Note: the PDK is modified. The flow below ran on IHP SG13G2 with a modified .lib file, in which the cells' delays, pin capacitances and power were randomly rescaled. The results are therefore not those of the original IHP SG13G2. The other PDK files (.lef, .gds, wire RC) are unchanged.

**config.mk**
```make
export PLATFORM = ihp-sg13g2
export DESIGN_NAME = ch_queue_flow
export DESIGN_NICKNAME = d
export VERILOG_FILES = /design/src/rtl/ch_queue_pkg.sv /design/src/rtl/ch_queue_ram.sv /design/src/rtl/ch_queue_flow.sv
export SDC_FILE = /design/constraint.sdc
export NUM_CORES = 1
export LEC_CHECK = 0
export ABC_AREA = 1
export BUFFER_PORTS_ARGS = -buffer_cell sg13g2_buf_2
export CORE_MARGIN = 20
export CORE_UTILIZATION = 37
export CTS_BUF_LIST = sg13g2_buf_8 sg13g2_buf_16
export DETAILED_ROUTE_END_ITERATION = 8
export LIB_FILES = /design/modified/sg13g2_stdcell_typ_1p20V_25C.lib
export PLACE_DENSITY = 0.59
export SYNTH_ARGS = -nofsm -noshare
export SYNTH_HDL_FRONTEND = slang
export SYNTH_SLANG_ARGS = --single-unit
```
**constraint.sdc**
```tcl
create_clock -name clk -period 1.9 [get_ports clk]
set_input_delay 0.19 -clock clk [delete_from_list [all_inputs] [get_ports clk]]
set_output_delay 0.19 -clock clk [all_outputs]
set_load 0.005 [all_outputs]
```
**src/rtl/ch_queue_pkg.sv**
```systemverilog
// Shared helpers for the ch_queue family of FIFOs.
// Provides ceil-log2, pointer-width derivation and a parameter legality check
// so every queue variant sizes its pointers and validates its parameters the
// same way.
package ch_queue_pkg;

  function automatic int unsigned clog2(input int unsigned v);
    int unsigned r;
    r = 0;
    while ((32'd1 << r) < v) r++;
    return r;
  endfunction

  // Pointers carry one extra wrap bit above the address bits.
  function automatic int unsigned ptr_w(input int unsigned depth);
    return clog2(depth) + 1;
  endfunction

  function automatic bit params_ok(input int unsigned data_w,
                                   input int unsigned depth,
                                   input int unsigned afull_th,
                                   input int unsigned aempty_th);
    bit ok;
    ok = 1'b1;
    if (data_w < 1) ok = 1'b0;
    if (depth < 2 || (depth & (depth - 1)) != 0) ok = 1'b0;
    if (afull_th < 1 || afull_th > depth) ok = 1'b0;
    if (aempty_th > depth - 1) ok = 1'b0;
    return ok;
  endfunction

endpackage

```
**src/rtl/ch_queue_ram.sv**
```systemverilog
// Storage array for ch_queue variants: DATA_W x DEPTH, one synchronous write
// port and one asynchronous read port. Contents are not reset.
//   clk    : write clock
//   we     : write enable
//   waddr  : write address
//   wdata  : write payload
//   raddr  : read address
//   rdata  : read payload (combinational)
module ch_queue_ram
  import ch_queue_pkg::*;
#(
  parameter int unsigned DATA_W = 8,
  parameter int unsigned DEPTH  = 4,
  localparam int unsigned AW    = clog2(DEPTH)
) (
  input  logic              clk,
  input  logic              we,
  input  logic [AW-1:0]     waddr,
  input  logic [DATA_W-1:0] wdata,
  input  logic [AW-1:0]     raddr,
  output logic [DATA_W-1:0] rdata
);

  logic [DATA_W-1:0] mem [DEPTH];

  always_ff @(posedge clk) begin
    if (we) mem[waddr] <= wdata;
  end

  assign rdata = mem[raddr];

endmodule

```
**src/rtl/ch_queue_flow.sv**
```systemverilog
// Parametrised ready/valid FIFO with synchronous flush, almost-full/empty
// flags and an optional zero-latency bypass when empty (FLOW=1).
//   clk, reset        : clock, synchronous active-high reset (zeroes pointers)
//   io_flush          : discard all entries next cycle
//   io_enq_*          : producer handshake and payload
//   io_deq_*          : consumer handshake and head payload
//   io_size           : occupancy 0..DEPTH
//   io_almost_full    : size >= AFULL_TH
//   io_almost_empty   : size <= AEMPTY_TH
module ch_queue_flow
  import ch_queue_pkg::*;
#(
  parameter int unsigned DATA_W    = 8,
  parameter int unsigned DEPTH     = 4,
  parameter int unsigned AFULL_TH  = 3,
  parameter int unsigned AEMPTY_TH = 1,
  parameter bit          FLOW      = 1'b0,
  localparam int unsigned AW       = clog2(DEPTH),
  localparam int unsigned PTR_W    = ptr_w(DEPTH)
) (
  input  logic              clk,
  input  logic              reset,
  input  logic              io_flush,
  input  logic              io_enq_valid,
  input  logic [DATA_W-1:0] io_enq_data,
  output logic              io_enq_ready,
  output logic              io_deq_valid,
  output logic [DATA_W-1:0] io_deq_data,
  input  logic              io_deq_ready,
  output logic [AW:0]       io_size,
  output logic              io_almost_full,
  output logic              io_almost_empty
);

  if (!params_ok(DATA_W, DEPTH, AFULL_TH, AEMPTY_TH)) begin : g_bad_params
    $error("ch_queue_flow: illegal DATA_W/DEPTH/AFULL_TH/AEMPTY_TH");
  end

  logic [PTR_W-1:0]  wr_ptr, rd_ptr;
  logic [DATA_W-1:0] rd_data;
  logic              full, empty;
  logic              enq_fire, deq_fire, bypass;
  logic              wr_en, rd_adv;

  assign empty = (wr_ptr == rd_ptr);
  assign full  = (wr_ptr[AW-1:0] == rd_ptr[AW-1:0]) && (wr_ptr[AW] != rd_ptr[AW]);

  assign io_enq_ready = !full && !io_flush && !reset;
  assign io_deq_valid = (!empty || (FLOW && io_enq_valid)) && !io_flush && !reset;
  assign io_deq_data  = (FLOW && empty) ? io_enq_data : rd_data;

  assign enq_fire = io_enq_valid && io_enq_ready;
  assign deq_fire = io_deq_valid && io_deq_ready;

  // Empty-queue bypass: the payload goes straight through, nothing is stored.
  assign bypass = FLOW && empty && enq_fire && deq_fire;
  assign wr_en  = enq_fire && !bypass;
  assign rd_adv = deq_fire && !empty;

  always_ff @(posedge clk) begin
    if (reset) begin
      wr_ptr <= '0;
      rd_ptr <= '0;
    end else if (io_flush) begin
      rd_ptr <= wr_ptr;
    end else begin
      if (wr_en)  wr_ptr <= wr_ptr + 1'b1;
      if (rd_adv) rd_ptr <= rd_ptr + 1'b1;
    end
  end

  ch_queue_ram #(
    .DATA_W(DATA_W),
    .DEPTH (DEPTH)
  ) u_ram (
    .clk  (clk),
    .we   (wr_en),
    .waddr(wr_ptr[AW-1:0]),
    .wdata(io_enq_data),
    .raddr(rd_ptr[AW-1:0]),
    .rdata(rd_data)
  );

  assign io_size         = wr_ptr - rd_ptr;
  assign io_almost_full  = (io_size >= PTR_W'(AFULL_TH));
  assign io_almost_empty = (io_size <= PTR_W'(AEMPTY_TH));

endmodule

```
**ihp-sg13g2_excerpts/config.mk**
```make
# Some lines of ihp-sg13g2/config.mk
# A value set with ?= is a default, which the design's own settings replace.
export DONT_USE_CELLS += \
sg13g2_lgcp_1 \
sg13g2_sighold \
sg13g2_slgcp_1 \
sg13g2_dfrbp_2
export IO_PLACER_V ?= Metal2
export IO_PLACER_H ?= Metal3
export CORE_MARGIN ?= 17.5
export PLACE_DENSITY ?= 0.65
export MIN_ROUTING_LAYER    ?= Metal2
export MAX_ROUTING_LAYER    ?= Metal5
```
**ihp-sg13g2_excerpts/tech.lef**
```lef
# Some lines of ihp-sg13g2/lef/sg13g2_tech.lef
LAYER Metal1
  TYPE ROUTING ;
  DIRECTION HORIZONTAL ;
  PITCH 0.42 ;
  WIDTH 0.16 ;
END Metal1
LAYER Metal2
  TYPE ROUTING ;
  DIRECTION VERTICAL ;
  PITCH 0.48 ;
  WIDTH 0.20 ;
END Metal2
LAYER Metal3
  TYPE ROUTING ;
  DIRECTION HORIZONTAL ;
  PITCH 0.42 ;
  WIDTH 0.20 ;
END Metal3
LAYER Metal4
  TYPE ROUTING ;
  DIRECTION VERTICAL ;
  PITCH 0.48 ;
  WIDTH 0.20 ;
END Metal4
LAYER Metal5
  TYPE ROUTING ;
  DIRECTION HORIZONTAL ;
  PITCH 0.42 ;
  WIDTH 0.20 ;
END Metal5
# Some lines of ihp-sg13g2/lef/sg13g2_stdcell.lef
SITE CoreSite
  CLASS CORE ;
  SIZE 0.48 BY 3.78 ;
END CoreSite
```
**ihp-sg13g2_excerpts/setRC.tcl**
```tcl
# Some lines of ihp-sg13g2/setRC.tcl
# Resistance in kohm and capacitance in pF, per um of wire. Final timing uses extracted values instead.
set_layer_rc -layer Metal2 -resistance 2.53519E-03 -capacitance 1.69121E-04
set_layer_rc -layer Metal3 -resistance 1.54329E-03 -capacitance 1.82832E-04
set_layer_rc -layer Metal4 -resistance 6.31424E-04 -capacitance 1.66454E-04
set_layer_rc -layer Metal5 -resistance 6.84051E-04 -capacitance 8.57431E-05
set_wire_rc -signal -resistance 2.07259E-03 -capacitance 1.73072E-04
set_wire_rc -clock -resistance 2.48603E-03 -capacitance 1.44812E-04
```
**ihp-sg13g2_excerpts/modified/cells.lib**
```liberty
/* modified .lib (not the original values) */
/* An excerpt, not the whole library; the values are the modified ones that the flow read. It holds,
   for a selection of cell families, the type with the most total area after synthesis of run 1. It
   also covers part of the worst setup path after synthesis of run 1. Delay tables are given for
   some arcs of that path, cut to the rows and columns near its slews and loads. The other tables
   are samples, cut to their first index points. Everything else is left out. */
/* /design/modified/sg13g2_stdcell_typ_1p20V_25C.lib (modified) */
library (sg13g2_stdcell_typ_1p20V_25C) {
  delay_model : table_lookup;
  capacitive_load_unit (1,pf);
  leakage_power_unit : "1pW";
  time_unit : "1ns";
  voltage_unit : "1V";
  input_threshold_pct_fall : 50;
  input_threshold_pct_rise : 50;
  nom_voltage : 1.2;
  output_threshold_pct_fall : 50;
  output_threshold_pct_rise : 50;
  slew_lower_threshold_pct_fall : 20;
  slew_lower_threshold_pct_rise : 20;
  slew_upper_threshold_pct_fall : 80;
  slew_upper_threshold_pct_rise : 80;
  power_lut_template (POWER_7x7ds1) {
    variable_1 : input_transition_time;
    variable_2 : total_output_net_capacitance;
  }
  lu_table_template (TIMING_DELAY_7x7ds1) {
    variable_1 : input_net_transition;
    variable_2 : total_output_net_capacitance;
  }
  power_lut_template (passive_POWER_7x1ds1) {
    variable_1 : input_transition_time;
  }
  cell (sg13g2_a21oi_1) {
    area : 9.072;
    cell_leakage_power : 165.992;
    pin (Y) {
      direction : "output";
      function : "!((A1*A2)+B1)";
      timing () {
        related_pin : "A1";
        timing_sense : negative_unate;
        timing_type : combinational;
        cell_rise (TIMING_DELAY_7x7ds1) {
          index_1 ("0.0186, 0.0966");
          index_2 ("0.001, 0.0234");
          values ( \
            "0.0408119, 0.155472", \
            "0.0632036, 0.183711" \
          );
        }
      }
    }
    pin (A1) {
      direction : "input";
      capacitance : 0.00274267;
      rise_capacitance : 0.00271719;
      fall_capacitance : 0.00276815;
    }
    pin (A2) {
      direction : "input";
      capacitance : 0.00277504;
      rise_capacitance : 0.0028172;
      fall_capacitance : 0.00273288;
    }
    pin (B1) {
      direction : "input";
      capacitance : 0.00261924;
      rise_capacitance : 0.00268341;
      fall_capacitance : 0.00255509;
    }
  }
  cell (sg13g2_buf_2) {
    area : 9.072;
    pin (X) {
      direction : "output";
      function : "A";
      timing () {
        related_pin : "A";
        timing_sense : positive_unate;
        timing_type : combinational;
        cell_fall (TIMING_DELAY_7x7ds1) {
          index_1 ("0.0186, 0.0966");
          index_2 ("0.001, 0.0468");
          values ( \
            "0.0549429, 0.110311", \
            "0.0875958, 0.144134" \
          );
        }
      }
    }
    pin (A) {
      direction : "input";
      capacitance : 0.00243591;
      rise_capacitance : 0.00247659;
      fall_capacitance : 0.00239523;
    }
  }
  cell (sg13g2_buf_8) {
    area : 23.5872;
    cell_leakage_power : 928.205;
    pin (X) {
      direction : "output";
      function : "A";
    }
    pin (A) {
      direction : "input";
      capacitance : 0.00796618;
      rise_capacitance : 0.00809923;
      fall_capacitance : 0.00783313;
    }
  }
  cell (sg13g2_dfrbpq_1) {
    area : 48.9888;
    cell_leakage_power : 791.3;
    pin (Q) {
      direction : "output";
      function : "IQ";
      timing () {
        related_pin : "CLK";
        timing_sense : non_unate;
        timing_type : rising_edge;
        cell_rise (TIMING_DELAY_7x7ds1) {
          index_1 ("0.0186, 0.0966");
          index_2 ("0.001, 0.0234, 0.039");
          values ( \
            "0.0969134, 0.137365, 0.164221", \
            "0.120207, 0.161015, 0.187943" \
          );
        }
      }
    }
    pin (CLK) {
      direction : "input";
      capacitance : 0.00301895;
      rise_capacitance : 0.00323659;
      fall_capacitance : 0.00276504;
      internal_power () {
        rise_power (passive_POWER_7x1ds1) {
          index_1 ("0.0186, 0.0966");
          values ( \
            "0.0164597, 0.0158841" \
          );
        }
      }
    }
    pin (D) {
      direction : "input";
      capacitance : 0.00154739;
      rise_capacitance : 0.00153639;
      fall_capacitance : 0.00155839;
    }
    pin (RESET_B) {
      direction : "input";
      capacitance : 0.00554446;
      rise_capacitance : 0.00555528;
      fall_capacitance : 0.00553543;
    }
    ff (IQ,IQN) {
      clear : "RESET_B'";
      clocked_on : "CLK";
      next_state : "D";
    }
  }
  cell (sg13g2_inv_1) {
    area : 5.4432;
    cell_leakage_power : 105.845;
    pin (Y) {
      direction : "output";
      function : "!(A)";
    }
    pin (A) {
      direction : "input";
      capacitance : 0.00266673;
      rise_capacitance : 0.00271486;
      fall_capacitance : 0.00261861;
    }
  }
  cell (sg13g2_inv_2) {
    area : 7.2576;
    pin (Y) {
      direction : "output";
      function : "!(A)";
      timing () {
        related_pin : "A";
        timing_sense : negative_unate;
        timing_type : combinational;
        cell_rise (TIMING_DELAY_7x7ds1) {
          index_1 ("0.0966, 0.174");
          index_2 ("0.001, 0.0468");
          values ( \
            "0.0363566, 0.136853", \
            "0.0446326, 0.172913" \
          );
        }
      }
    }
    pin (A) {
      direction : "input";
      capacitance : 0.00527764;
      rise_capacitance : 0.00537205;
      fall_capacitance : 0.00518322;
    }
  }
  cell (sg13g2_nand2_1) {
    area : 7.2576;
    cell_leakage_power : 121.868;
    pin (Y) {
      direction : "output";
      function : "!(A*B)";
      timing () {
        related_pin : "A";
        timing_sense : negative_unate;
        timing_type : combinational;
        cell_rise (TIMING_DELAY_7x7ds1) {
          index_1 ("0.0186, 0.0966, 0.174");
          index_2 ("0.001, 0.0234, 0.039");
          values ( \
            "0.0140852, 0.0538534, 0.0806595", \
            "0.0270975, 0.0802981, 0.10806", \
            "0.0335912, 0.101251, 0.132329" \
          );
        }
      }
      internal_power () {
        related_pin : "B";
        rise_power (POWER_7x7ds1) {
          index_1 ("0.0186, 0.0966, 0.174");
          index_2 ("0.001, 0.0234");
          values ( \
            "0.00180306, 0.00193944", \
            "0.00166205, 0.00181361", \
            "0.00176959, 0.00175661" \
          );
        }
      }
    }
    pin (A) {
      direction : "input";
      capacitance : 0.00357855;
      rise_capacitance : 0.00363027;
      fall_capacitance : 0.00352683;
    }
    pin (B) {
      direction : "input";
      capacitance : 0.00369287;
      rise_capacitance : 0.00383908;
      fall_capacitance : 0.00354665;
    }
  }
  cell (sg13g2_nand3_1) {
    area : 9.072;
    pin (Y) {
      direction : "output";
      function : "!(A*B*C)";
      timing () {
        related_pin : "A";
        timing_sense : negative_unate;
        timing_type : combinational;
        cell_fall (TIMING_DELAY_7x7ds1) {
          index_1 ("0.0186, 0.0966");
          index_2 ("0.001, 0.0234, 0.039");
          values ( \
            "0.0272364, 0.111751, 0.16945", \
            "0.0430408, 0.13459, 0.192618" \
          );
        }
      }
      timing () {
        related_pin : "C";
        timing_sense : negative_unate;
        timing_type : combinational;
        cell_fall (TIMING_DELAY_7x7ds1) {
          index_1 ("0.0966, 0.174, 0.3294");
          index_2 ("0.0234, 0.039");
          values ( \
            "0.138733, 0.196658", \
            "0.155113, 0.213802", \
            "0.183166, 0.245235" \
          );
        }
      }
    }
    pin (A) {
      direction : "input";
      capacitance : 0.00357091;
      rise_capacitance : 0.00361552;
      fall_capacitance : 0.00352631;
    }
    pin (B) {
      direction : "input";
      capacitance : 0.00373177;
      rise_capacitance : 0.00386249;
      fall_capacitance : 0.00360105;
    }
    pin (C) {
      direction : "input";
      capacitance : 0.00369417;
      rise_capacitance : 0.00384431;
      fall_capacitance : 0.00354403;
    }
  }
  cell (sg13g2_nor2_1) {
    area : 7.2576;
    cell_leakage_power : 70.485;
    pin (Y) {
      direction : "output";
      function : "!(A+B)";
      timing () {
        related_pin : "A";
        timing_sense : negative_unate;
        timing_type : combinational;
        cell_rise (TIMING_DELAY_7x7ds1) {
          index_1 ("0.0186, 0.0966");
          index_2 ("0.001, 0.0234");
          values ( \
            "0.0373336, 0.153896", \
            "0.0583934, 0.181596" \
          );
        }
      }
    }
    pin (A) {
      direction : "input";
      capacitance : 0.00374004;
      rise_capacitance : 0.00370498;
      fall_capacitance : 0.00377509;
    }
    pin (B) {
      direction : "input";
      capacitance : 0.00359044;
      rise_capacitance : 0.00368111;
      fall_capacitance : 0.00349977;
    }
  }
  cell (sg13g2_o21ai_1) {
    area : 9.072;
    cell_leakage_power : 217.821;
    pin (Y) {
      direction : "output";
      function : "!((A1+A2)*B1)";
      timing () {
        related_pin : "A1";
        timing_sense : negative_unate;
        timing_type : combinational;
        cell_rise (TIMING_DELAY_7x7ds1) {
          index_1 ("0.0186, 0.0966, 0.174");
          index_2 ("0.001, 0.0234");
          values ( \
            "0.0755309, 0.252699", \
            "0.107744, 0.289316", \
            "0.128689, 0.320654" \
          );
        }
      }
      internal_power () {
        related_pin : "B1";
        rise_power (POWER_7x7ds1) {
          index_1 ("0.0186, 0.0966, 0.174");
          index_2 ("0.001, 0.0234, 0.039");
          values ( \
            "0.00195054, 0.00254204, 0.00253326", \
            "0.0017739, 0.00227019, 0.00231508", \
            "0.00194467, 0.00210359, 0.00226063" \
          );
        }
      }
    }
    pin (A1) {
      direction : "input";
      capacitance : 0.00306811;
      rise_capacitance : 0.0031524;
      fall_capacitance : 0.00298382;
    }
    pin (A2) {
      direction : "input";
      capacitance : 0.00303995;
      rise_capacitance : 0.00321006;
      fall_capacitance : 0.00286983;
    }
    pin (B1) {
      direction : "input";
      capacitance : 0.00292076;
      rise_capacitance : 0.00300265;
      fall_capacitance : 0.00283887;
    }
  }
  cell (sg13g2_tiehi) {
    area : 7.2576;
    cell_leakage_power : 78.3892;
    pin (L_HI) {
      direction : "output";
      function : "1";
    }
  }
  cell (sg13g2_xnor2_1) {
    area : 14.5152;
    cell_leakage_power : 194.767;
    pin (Y) {
      direction : "output";
      function : "!(A^B)";
      timing () {
        related_pin : "A";
        timing_sense : non_unate;
        timing_type : combinational;
        cell_rise (TIMING_DELAY_7x7ds1) {
          index_1 ("0.0186, 0.0966, 0.174");
          index_2 ("0.001, 0.0234");
          values ( \
            "0.0369893, 0.126762", \
            "0.0557177, 0.148636", \
            "0.0673521, 0.16753" \
          );
        }
      }
    }
    pin (A) {
      direction : "input";
      capacitance : 0.00674615;
      rise_capacitance : 0.00678598;
      fall_capacitance : 0.00670632;
    }
    pin (B) {
      direction : "input";
      capacitance : 0.00610597;
      rise_capacitance : 0.00613153;
      fall_capacitance : 0.00608041;
    }
  }
}
```
(results with the modified .lib)
=== Cells and area after synthesis of run 1, for the excerpt's cell types ===
{| class="wikitable"
|+ Cells by type
! cell !! number !! area of all instances (um^2)
|-
| dfrbpq_1 || 40 || 1959.6
|-
| nand2_1 || 96 || 696.7
|-
| o21ai_1 || 36 || 326.6
|-
| inv_1 || 28 || 152.4
|-
| xnor2_1 || 6 || 87.1
|-
| nand3_1 || 8 || 72.6
|-
| nor2_1 || 10 || 72.6
|-
| buf_8 || 3 || 70.8
|-
| buf_2 || 4 || 36.3
|-
| a21oi_1 || 1 || 9.1
|-
| inv_2 || 1 || 7.3
|-
| tiehi || 1 || 7.3
|-
| types not in the excerpt (8) || 46 || 473.6
|-
| all cells || 280 || 3971.7
|}

=== Cell delays on the worst setup path before layout of run 1 ===
Ideal clock, no wire load.

* Path type: input -> register
* Arrival at the input port: 0.1900 ns

{| class="wikitable"
|+ Arcs
! cell !! timing arc !! edge in and out !! input slew (ns) !! load capacitance (pF) !! cell delay (ns) !! output arrival (ns)
|-
| nor2_1 || A to Y || fall to rise || 0.0000 || 0.0232 || 0.1460 || 0.3360
|-
| nand3_1 || C to Y || rise to fall || 0.1823 || 0.0250 || 0.1628 || 0.4988
|-
| inv_2 || A to Y || fall to rise || 0.1433 || 0.0117 || 0.0688 || 0.5675
|-
| buf_8 || A to X || rise to rise || 0.0563 || 0.0451 || 0.0824 || 0.6499
|-
| nand3_1 || A to Y || rise to fall || 0.0335 || 0.0024 || 0.0356 || 0.6855
|-
| buf_2 || A to X || fall to fall || 0.0387 || 0.0282 || 0.0964 || 0.7819
|-
| nand2_1 || A to Y || fall to rise || 0.0499 || 0.0036 || 0.0246 || 0.8065
|-
| nand2_1 || A to Y || rise to fall || 0.0194 || 0.0016 || 0.0203 || 0.8268
|}

* Arrival: 0.8268 ns
* Required time: 1.8283 ns
* Setup slack: 1.0014 ns

(results with the modified .lib)
==> run summary, run 1 <==
Setup TNS - 0 ns
Hold wc startpoint - u_ram.mem[0][2]
Main combinational cell family by area after synthesis - simple AND/OR/NAND/NOR gates
Crit path time final - 1.21 ns
Max stage delay on crit path - 0.23 ns
Avg Inst Size Synth - 14.2 µm²
Post-CTS Setup Bufs - 0
Vias - 1837
Xor-xnor portion of the synthesized cell area - 3.29%
Hold Crit Class - flop to flop
Post-synth top area share - 49.3%
Setup Skew - 0.00273 ns
Worst-skew pair later-pin latency - 0.15 ns
# IOs - 28
Distinct cells, synth - 20
Pre-Repair DR Iteration Count - 4
CP most frequent cell - nand3_1
CP Launch Type - flop
Power density over the cells - 560 nW/µm²
Worst path slowest cell - nand3_1
Max-fanout violation count - 0
Crit path cell chain - xnor2_1 -> nand3_1 -> nand3_1 -> inv_2 -> buf_1 -> nand3_1 -> nand2_1 -> nand2_1
Hold path depth - 2
Via density - 5.19
Clk buf depth - 2
Total Die Area - 20600 µm²
Leakage - 490 nW
Seq cells post-synth - 40
Max VDD drop - 5.00 mV
Tap cells - 0
Layout cell share with drive strength beyond 1 - 11.0%
Worst endpoint data arrival time - 1.28 ns
H-tree lvl count - 3
Initial antenna violation count - 0
Hold Buf Count CTS - 0
DRC viols - 0
CTS tree - built
Placed cell count - 345
Mux contribution to synthesized area - 0%
DR WL Metal3 - 3.03 mm
Post-DRT Antenna Nets - 0
RSZ-0062 raised after global routing - false
Routability Congestion - 0.486
Core ar. - 10100 µm²
Crit-path max FO - 8
Root buf cell - buf_8
Die X - 144 µm
Initial drt markers - 89
Ant diodes - 0
Clock transition at the registers of the reported paths - 0.02 ns
CTS resizes - 0
Post-synth top area cell - dfrbpq_1
Max Fclk - 829 MHz
Top layer in use - Metal5
Worst Setup Slack, final - 0.693 ns
Area Overhead vs Synth - 16.9%
Final wirelength - 7.18 mm
Metal2 wire length - 4.12 mm
Worst endpoint required time - 1.98 ns
Grt ovf - 0
CTS buffer count - 9
# fillers - 642
PortBufs - 27
GRT Total Usage - 5.24%
Vias in the first global route - 1848
Status - finished, final reports clean
CP Capture Type - flop
Reg2Reg Depth - 8
Dominant cells by area after synthesis - dfrbpq_1 49%, nand2_1 18%, o21ai_1 8.2%
Most frequent cells in the layout - 96 x nand2_1, 40 x dfrbpq_1, 40 x tiehi
HPWL after DPL - 5.71 mm
Worst rel slew slack - 90.6%
Max-cap violations - 0
Worst Hold End - u_ram.mem[0][2]
Syn Inst Count - 280
Initial core utilization - 39.2%
First-pass GRT wire length - 11.7 mm
Die Ht - 144 µm
Largest net degree at the start of global routing - 9
Synthesized area - 3970 µm²
Util after Layout - 45.8%
Simple-gate area share of the yosys netlist - 29.7%
Fin crit share - 63.5%
Metal4 WL post-DR - 26 µm
Fin. Hold Viols - 0
Slew Viols, Final - 0
Worst Tran Pin Value - 0.236 ns
Commonest non-fill, non-tap cell in the layout - nand2_1
Yosys warning count - 1
RR Startpoint - wr_ptr[1]
Post-synthesis sequential area ratio - 49.3%
R2r endpoint - u_ram.mem[2][1]
Post-Place Worst Slack - 0.564 ns
Flop2flop setup slack - 0.69 ns
Final Non-Filler Cells - 354
CTS sink count - 40
Setup CP Type - flop to flop
Num rows - 26
Complex-gate fraction of the synthesized area - 8.45%
DR WL/cell - 20.3 µm
Nets - 369
Final Setup Violations - 0
## state kept, by name (all words and copies together) (netlist names), named ones only
register,count
rd_ptr,3
wr_ptr,3
u_ram.mem,32
## worst max-delay path by stage
stage	startpoint	end	depth (start not counted)	slack, ns
after floorplan	io_flush	u_ram.mem[1][0]	8	1.00
after global placement	io_flush	u_ram.mem[2][1]	8	0.62
after detailed placement	io_flush	u_ram.mem[2][1]	8	0.56
after CTS	wr_ptr[1]	u_ram.mem[2][1]	8	0.69
after global routing	wr_ptr[1]	u_ram.mem[2][1]	8	0.57
final	wr_ptr[1]	u_ram.mem[2][1]	8	0.69
## cells by family after synthesis
family / after synthesis
simple gates: 146
buf+inv: 47
xor+xnor: 9
compound gates: 37
flops: 40
other cells: 1
## worst max-delay path: cells and delay by family, from the launching register on
kind          cells  cell delay [ns]
buf+inv           2             0.32
simple gates      5             0.51
xor+xnor          1             0.13
flops             1             0.19
## cells in the mapped netlist, drive strengths merged
library cell  number
tiehi              1
xor2               3
dfrbpq            40
nor2              11
nand2b             4
xnor2              6
nor3               1
a21oi              1
inv               30
nand4             26
nand3              8
buf               17
o21ai             36
nand2             96
## area by class of cell
| cell class | instances | area, µm² | share of cell area, % |
|---|---|---|---|
| clock buffer | 9 | 212 | 4.57 |
| inverter | 30 | 171 | 3.67 |
| multi-input combinational | 192 | 1650 | 35.5 |
| sequential | 40 | 1960 | 42.2 |
| tie | 40 | 290 | 6.25 |
| timing repair buffer | 43 | 361 | 7.78 |
## metal layers
metal,up-vias,track usage (%)
Metal1,1046,-
Metal2,779,13.5
Metal3,10,8.08
Metal4,2,0
Metal5,-,0
## per-stage QoR
| step | cell area, µm² | total power, mW | hold slack [ns] |
|---|---|---|---|
| final | 4640 | 2.60 | 0.172 |
| after global routing | 4640 | 2.68 | 0.178 |
| after CTS | 4640 | 2.62 | 0.173 |
| after detailed placement | 4430 | 2.12 | 0.169 |
| after global placement | 4430 | 2.12 | 0.167 |
| after floorplan | 4250 | 2.04 | 0.162 |
## power by group
part / internal, mW / switching (mW)
combinational: 0.0804 / 0.126
clock: 0.278 / 0.216
sequential: 1.87 / 0.0332
total: 2.22 / 0.375
Note: power is estimated with default switching activity, not from simulation.
==> run 2, diff against run 1 <==
- clock period: 1.9 -> 1.16 ns (I/O delays scaled with it)
(results with the modified .lib)
==> run 2 against run 1 <==
Effect of this change: first-iteration DRC count decreased by 4.5%; cell area increased by 1.3%; via count increased by 3.0%; setup slack got worse by 0.56 ns; critical path depth unchanged.
==> run summary, run 2 (synthesized netlist as in run 1, its figures left out) <==
GRT Total Usage - 5.42% (+0.18 points)
Worst rel slew slack - 88.8% (-1.8 points)
Final Non-Filler Cells - 361 (+2.0%)
Worst-skew pair later-pin latency - 0.15 ns (about the same)
Nets - 376 (+1.9%)
Initial drt markers - 85 (-4.5%)
Total Die Area - 20600 µm² (unchanged)
Most flops, register - u_ram.mem
Max VDD drop - 7.64 mV (+53%)
HPWL after DPL - 5.75 mm (+0.59%)
Power density over the cells - 910 nW/µm² (+62%)
Largest regs - u_ram.mem (32), rd_ptr (3), wr_ptr (3)
Vias in the first global route - 2017 (+9.1%)
Routability Congestion - 0.486 (about the same)
Grt ovf - 0 (unchanged)
Hold Crit Class - input port to flop
Fin. Hold Viols - 0 (unchanged)
Num rows - 26 (unchanged)
Largest net degree at the start of global routing - 9 (unchanged)
Slew Viols, Final - 0 (unchanged)
Die Ht - 144 µm (unchanged)
Placed cell count - 352 (+2.0%)
DR WL/cell - 20.7 µm (+2.3%)
Crit path time final - 1.03 ns (-0.179 ns)
Worst path slowest cell - buf_1
Root buf cell - buf_8
Post-Place Worst Slack - 0.131 ns (-0.433 ns)
Setup CP Type - flop to flop
Largest register FFs - 32 (unchanged)
Final Setup Violations - 0 (unchanged)
Layout cell share with drive strength beyond 1 - 11.6% (+0.62 points)
Vias - 1893 (+3.0%)
Reg2Reg Depth - 8 (unchanged)
CTS buffer count - 9 (unchanged)
Via density - 5.24 (+1.1%)
Max stage delay on crit path - 0.17 ns (-0.06 ns)
First-pass GRT wire length - 12.2 mm (+4.6%)
Worst endpoint data arrival time - 1.11 ns (-0.17 ns)
Fin area - 4700 µm² (+1.3%)
Initial antenna violation count - 0 (unchanged)
Clock transition at the registers of the reported paths - 0.02 ns (about the same)
Pre-Repair DR Iteration Count - 4 (unchanged)
Crit path cell chain - xnor2_1 -> nand3_1 -> nand3_1 -> inv_2 -> buf_1 -> buf_1 -> nand4_1 -> nand2_1
PortBufs - 27 (unchanged)
Setup TNS - 0 ns (unchanged)
Leakage - 483 nW (-1.5%)
Worst Tran Pin Value - 0.282 ns (+0.0452 ns)
Placed cell area - 4490 µm² (+1.3%)
Area Overhead vs Synth - 18.4%
Setup Skew - 0.00177 ns (-0.000962 ns)
CTS sink count - 40 (unchanged)
CP Capture Type - flop
Max-cap violations - 0 (unchanged)
Ant diodes - 0 (unchanged)
Clk buf depth - 2 (unchanged)
Die X - 144 µm (unchanged)
# fillers - 649 (+1.1%)
CP Launch Type - flop
Commonest non-fill, non-tap cell in the layout - nand2_1
Tap cells - 0 (unchanged)
RSZ-0062 raised after global routing - false
DRC viols - 0 (unchanged)
Max Fclk - 973 MHz (+17%)
Post-DRT Antenna Nets - 0 (unchanged)
Core ar. - 10100 µm² (unchanged)
Max-fanout violation count - 0 (unchanged)
H-tree lvl count - 3 (unchanged)
Hold path depth - 3 (+1)
Fin crit share - 88.6% (+25 points)
Most frequent cells in the layout - 96 x nand2_1, 40 x dfrbpq_1, 40 x tiehi
# IOs - 28 (unchanged)
Crit-path max FO - 8 (unchanged)
Worst endpoint required time - 1.24 ns (-0.74 ns)
Final wirelength - 7.49 mm (+4.3%)
CTS tree - built
Initial core utilization - 39.2% (unchanged)
Status - finished, final reports clean
Worst Setup Slack, final - 0.133 ns (-0.561 ns)
-- run 2: cell count changes in the layout (fill, tap and decap cells not counted), sizes merged --
cell | previous run | this run
buf | 52 | 59
-- run 2: worst max-delay path: cells and delay by family (launching register included) --
kind / cells / cell delay [ns]
buffers and inverters: 3 / 0.41
AND/OR/NAND/NOR: 4 / 0.30
flip-flops: 1 / 0.13
XOR/XNOR: 1 / 0.11
-- run 2: what timing repair did --
action	4_1_cts	5_1_grt
gates resized for setup	0	2
setup endpoints to repair	0	4
setup buffers	0	0
hold buffers	0	0
-- run 2: final timing paths --
| path | start | end | slack (ns) |
|---|---|---|---|
| setup reg to reg | rd_ptr[1] | u_ram.mem[2][2] | 0.13 |
| setup / recovery | rd_ptr[1] | u_ram.mem[2][2] | 0.13 |
| hold / removal | io_enq_data[5] | u_ram.mem[3][5] | 0.11 |
| hold reg to reg | u_ram.mem[2][3] | u_ram.mem[2][3] | 0.17 |
-- run 2: where the power goes --
| group | total [mW] | internal [mW] | switching, mW |
|---|---|---|---|
| Sequential | 3.11 | 3.06 | 0.0537 |
| Clock | 0.823 | 0.456 | 0.367 |
| Combinational | 0.346 | 0.135 | 0.210 |
| Total | 4.28 | 3.65 | 0.631 |
-- run 2: metal layers --
layer   GRT usage, %  share of wire (%)  up-vias  routed length (µm)
Metal5             0                  0        -                   0
Metal4             0                1.4        0                 108
Metal3          8.51                 44       15                3300
Metal2          13.8                 54      818                4080
Metal1             -                  -     1060                   -
-- run 2: layout make-up --
type | instances | area (µm²) | area share [%]
flip-flops and latches | 40 | 1960 | 41.7
tie cells | 40 | 290 | 6.17
clock buffers | 9 | 212 | 4.51
inverters | 30 | 172 | 3.67
repair buffers | 50 | 421 | 8.95
multi-input cells | 192 | 1650 | 35.0
-- run 2: through the flow --
step / utilization [%] / power, mW / hold WS [ns]
3_3_place_gp: 44.2 / 3.48 / 0.168
6_report: 46.4 / 4.28 / 0.109
4_1_cts: 46.3 / 4.31 / 0.101
5_1_grt: 46.4 / 4.43 / 0.105
2_1_floorplan: - / 3.34 / 0.162
3_5_place_dp: 44.2 / 3.48 / 0.169
==> run 3, diff against run 2 <==
- CORE_MARGIN: 20 -> 22
- clock period: 1.16 -> 1.26 ns (I/O delays scaled with it)
(results with the modified .lib)
==> run 3 against run 2 <==
Effect of this change: worst hold slack better by 0.013 ns; combinational power down 7.8%; largest cell class unchanged; sequential share of layout area up 0.39 points; power down 8.1%; highest routed layer unchanged.
==> run summary, run 3 (synthesized netlist as in run 1, its figures left out) <==
Clock transition at the registers of the reported paths - 0.02 ns (about the same)
PortBufs - 27 (unchanged)
Core ar. - 10500 µm² (+3.8%)
HPWL after DPL - 5.88 mm (+2.4%)
Vias - 1936 (+2.3%)
Status - finished, final reports clean
Multi-input logic area - 1650 µm² (unchanged)
Setup CP Type - flop to output pin
Hold Crit Class - input port to flop
Final Setup Violations - 0 (unchanged)
Max-cap violations - 0 (unchanged)
DR WL/cell - 21.4 µm (+3.4%)
Via density - 5.44 (+3.7%)
Leakage - 512 nW (+6.1%)
Grt ovf - 0 (unchanged)
Largest register FFs - 32 (unchanged)
R2r endpoint - u_ram.mem[2][5]
First-pass GRT wire length - 12.3 mm (+0.83%)
Die Ht - 148 µm (+2.8%)
Most flops, register - u_ram.mem
RSZ-0062 raised after global routing - false
Largest regs - u_ram.mem (32), rd_ptr (3), wr_ptr (3)
Vias in the first global route - 2059 (+2.1%)
Max VDD drop - 8.56 mV (+12%)
Final wirelength - 7.63 mm (+2.0%)
Clk buf depth - 2 (unchanged)
CTS buffer count - 9 (unchanged)
Total Die Area - 21800 µm² (+5.6%)
Commonest non-fill, non-tap cell in the layout - nand2_1
Ant diodes - 0 (unchanged)
Metal4 WL post-DR - 189 µm (+75%)
Worst Setup Slack, final - 0.180 ns (+0.0477 ns)
Post-Place Worst Slack - 0.188 ns (+0.0569 ns)
Pre-Repair DR Iteration Count - 4 (unchanged)
Max Fclk - 926 MHz
Area Overhead vs Synth - 17.3%
Fin crit share - 85.7%
Initial core utilization - 37.7% (-1.5 points)
Hold Buf Count CTS - 0 (unchanged)
Register Area - 1960 µm² (unchanged)
Tap cells - 0 (unchanged)
Slew Viols, Final - 0 (unchanged)
Max-fanout violation count - 0 (unchanged)
# IOs - 28 (unchanged)
Setup Skew - 0.00197 ns (+0.000203 ns)
DRC viols - 0 (unchanged)
Fin area - 4660 µm² (-0.93%)
Util after Layout - 44.2% (-2.1 points)
Worst Tran Pin Value - 0.286 ns (+0.00416 ns)
Post-CTS Setup Bufs - 0 (unchanged)
Metal2 wire length - 3.82 mm (-6.5%)
Flop2flop setup slack - 0.18 ns (+0.05 ns)
Setup TNS - 0 ns (unchanged)
DR WL Metal3 - 3.63 mm (+10%)
Sw Ratio - 14.6% (-0.13 points)
Post-DRT Antenna Nets - 0 (unchanged)
Crit-path max FO - 8 (unchanged)
Layout cell share with drive strength beyond 1 - 11.5% (-0.12 points)
Placed cell area - 4450 µm² (-0.89%)
Worst rel slew slack - 88.6% (-0.17 points)
Root buf cell - buf_8
CTS tree - built
Nets - 371 (-1.3%)
Most frequent cells in the layout - 96 x nand2_1, 40 x dfrbpq_1, 40 x tiehi
CP Capture Type - output pin
Largest net degree at the start of global routing - 9 (unchanged)
GRT Total Usage - 5.12% (-0.30 points)
Reg2Reg Depth - 8 (unchanged)
Placed cell count - 347 (-1.4%)
Worst-skew pair later-pin latency - 0.15 ns (about the same)
# fillers - 701 (+8.0%)
Worst endpoint data arrival time - 0.95 ns (-0.16 ns)
Psw - 574 µW (-9.0%)
Die X - 148 µm (+2.8%)
Fin. Hold Viols - 0 (unchanged)
Crit path time final - 1.08 ns
Worst endpoint required time - 1.13 ns (-0.11 ns)
Routability Congestion - 0.531 (+9.2%)
Power density over the cells - 843 nW/µm² (-7.3%)
Final Non-Filler Cells - 356 (-1.4%)
CP Capture Point - io_deq_data[0]
Initial antenna violation count - 0 (unchanged)
Sequential Power Share - 72.9% (+0.2 points)
CP Launch Type - flop
CTS resizes - 0 (unchanged)
Combinational Power Share - 8.1% (about the same)
Initial drt markers - 107 (+26%)
Internal - 3.36 mW (-8.0%)
Num rows - 27 (+3.8%)
RR Startpoint - wr_ptr[1]
H-tree lvl count - 3 (unchanged)
CTS sink count - 40 (unchanged)
Clock Power Share - 19.0% (-0.2 points)
run 3: changes by cell type in the layout (fill, tap and decap cells not counted):
cell	change
buf_1	-5
buf_4	-1
inv_2	-1
inv_1	+1
buf_2	+1
run 3: through the flow:
| stage | power, mW | hold slack (ns) |
|---|---|---|
| detailed placement | 3.20 | 0.170 |
| global route | 4.06 | 0.108 |
| global placement | 3.20 | 0.168 |
| finish | 3.93 | 0.122 |
| floorplan | 3.07 | 0.162 |
| CTS | 3.96 | 0.112 |
run 3: cell type report:
class                      count  area share (%)
timing repair buffer          45            8.14
inverter                      30            3.66
tie                           40            6.23
sequential                    40            42.1
multi-input combinational    192            35.4
clock buffer                   9            4.56
run 3: per-layer routing:
| layer | global-route usage (%) | vias to the layer above | part of all wire, % |
|---|---|---|---|
| Metal4 | 0.0428 | 0 | 2.5 |
| Metal2 | 11.9 | 851 | 50 |
| Metal3 | 8.89 | 38 | 48 |
| Metal1 | - | 1047 | - |
| Metal5 | 0 | - | 0 |
run 3: how the worst min path moves through the flow:
stage	startpoint	to	cells after the start
2_1_floorplan	u_ram.mem[0][0]	u_ram.mem[0][0]	2
3_3_place_gp	u_ram.mem[1][5]	u_ram.mem[1][5]	2
3_5_place_dp	u_ram.mem[2][7]	u_ram.mem[2][7]	2
4_1_cts	io_enq_data[3]	u_ram.mem[3][3]	3
5_1_grt	io_enq_data[3]	u_ram.mem[3][3]	3
6_report	io_enq_data[3]	u_ram.mem[3][3]	3
run 3: power by group through the flow:
stage	logic, mW	clock network [mW]	registers [mW]
after CTS	0.323	0.776	2.86
after floorplan	0.206	0	2.87
after global routing	0.364	0.824	2.87
after detailed placement	0.321	0	2.88
after global placement	0.318	0	2.88
final	0.319	0.746	2.87
run 3: worst max-delay path: stages (launching register included):
cell and delay (ns):
dfrbpq_1 0.13, buf_1 0.15, buf_1 0.18, o21ai_1 0.12
o21ai_1 0.13, buf_2 0.10
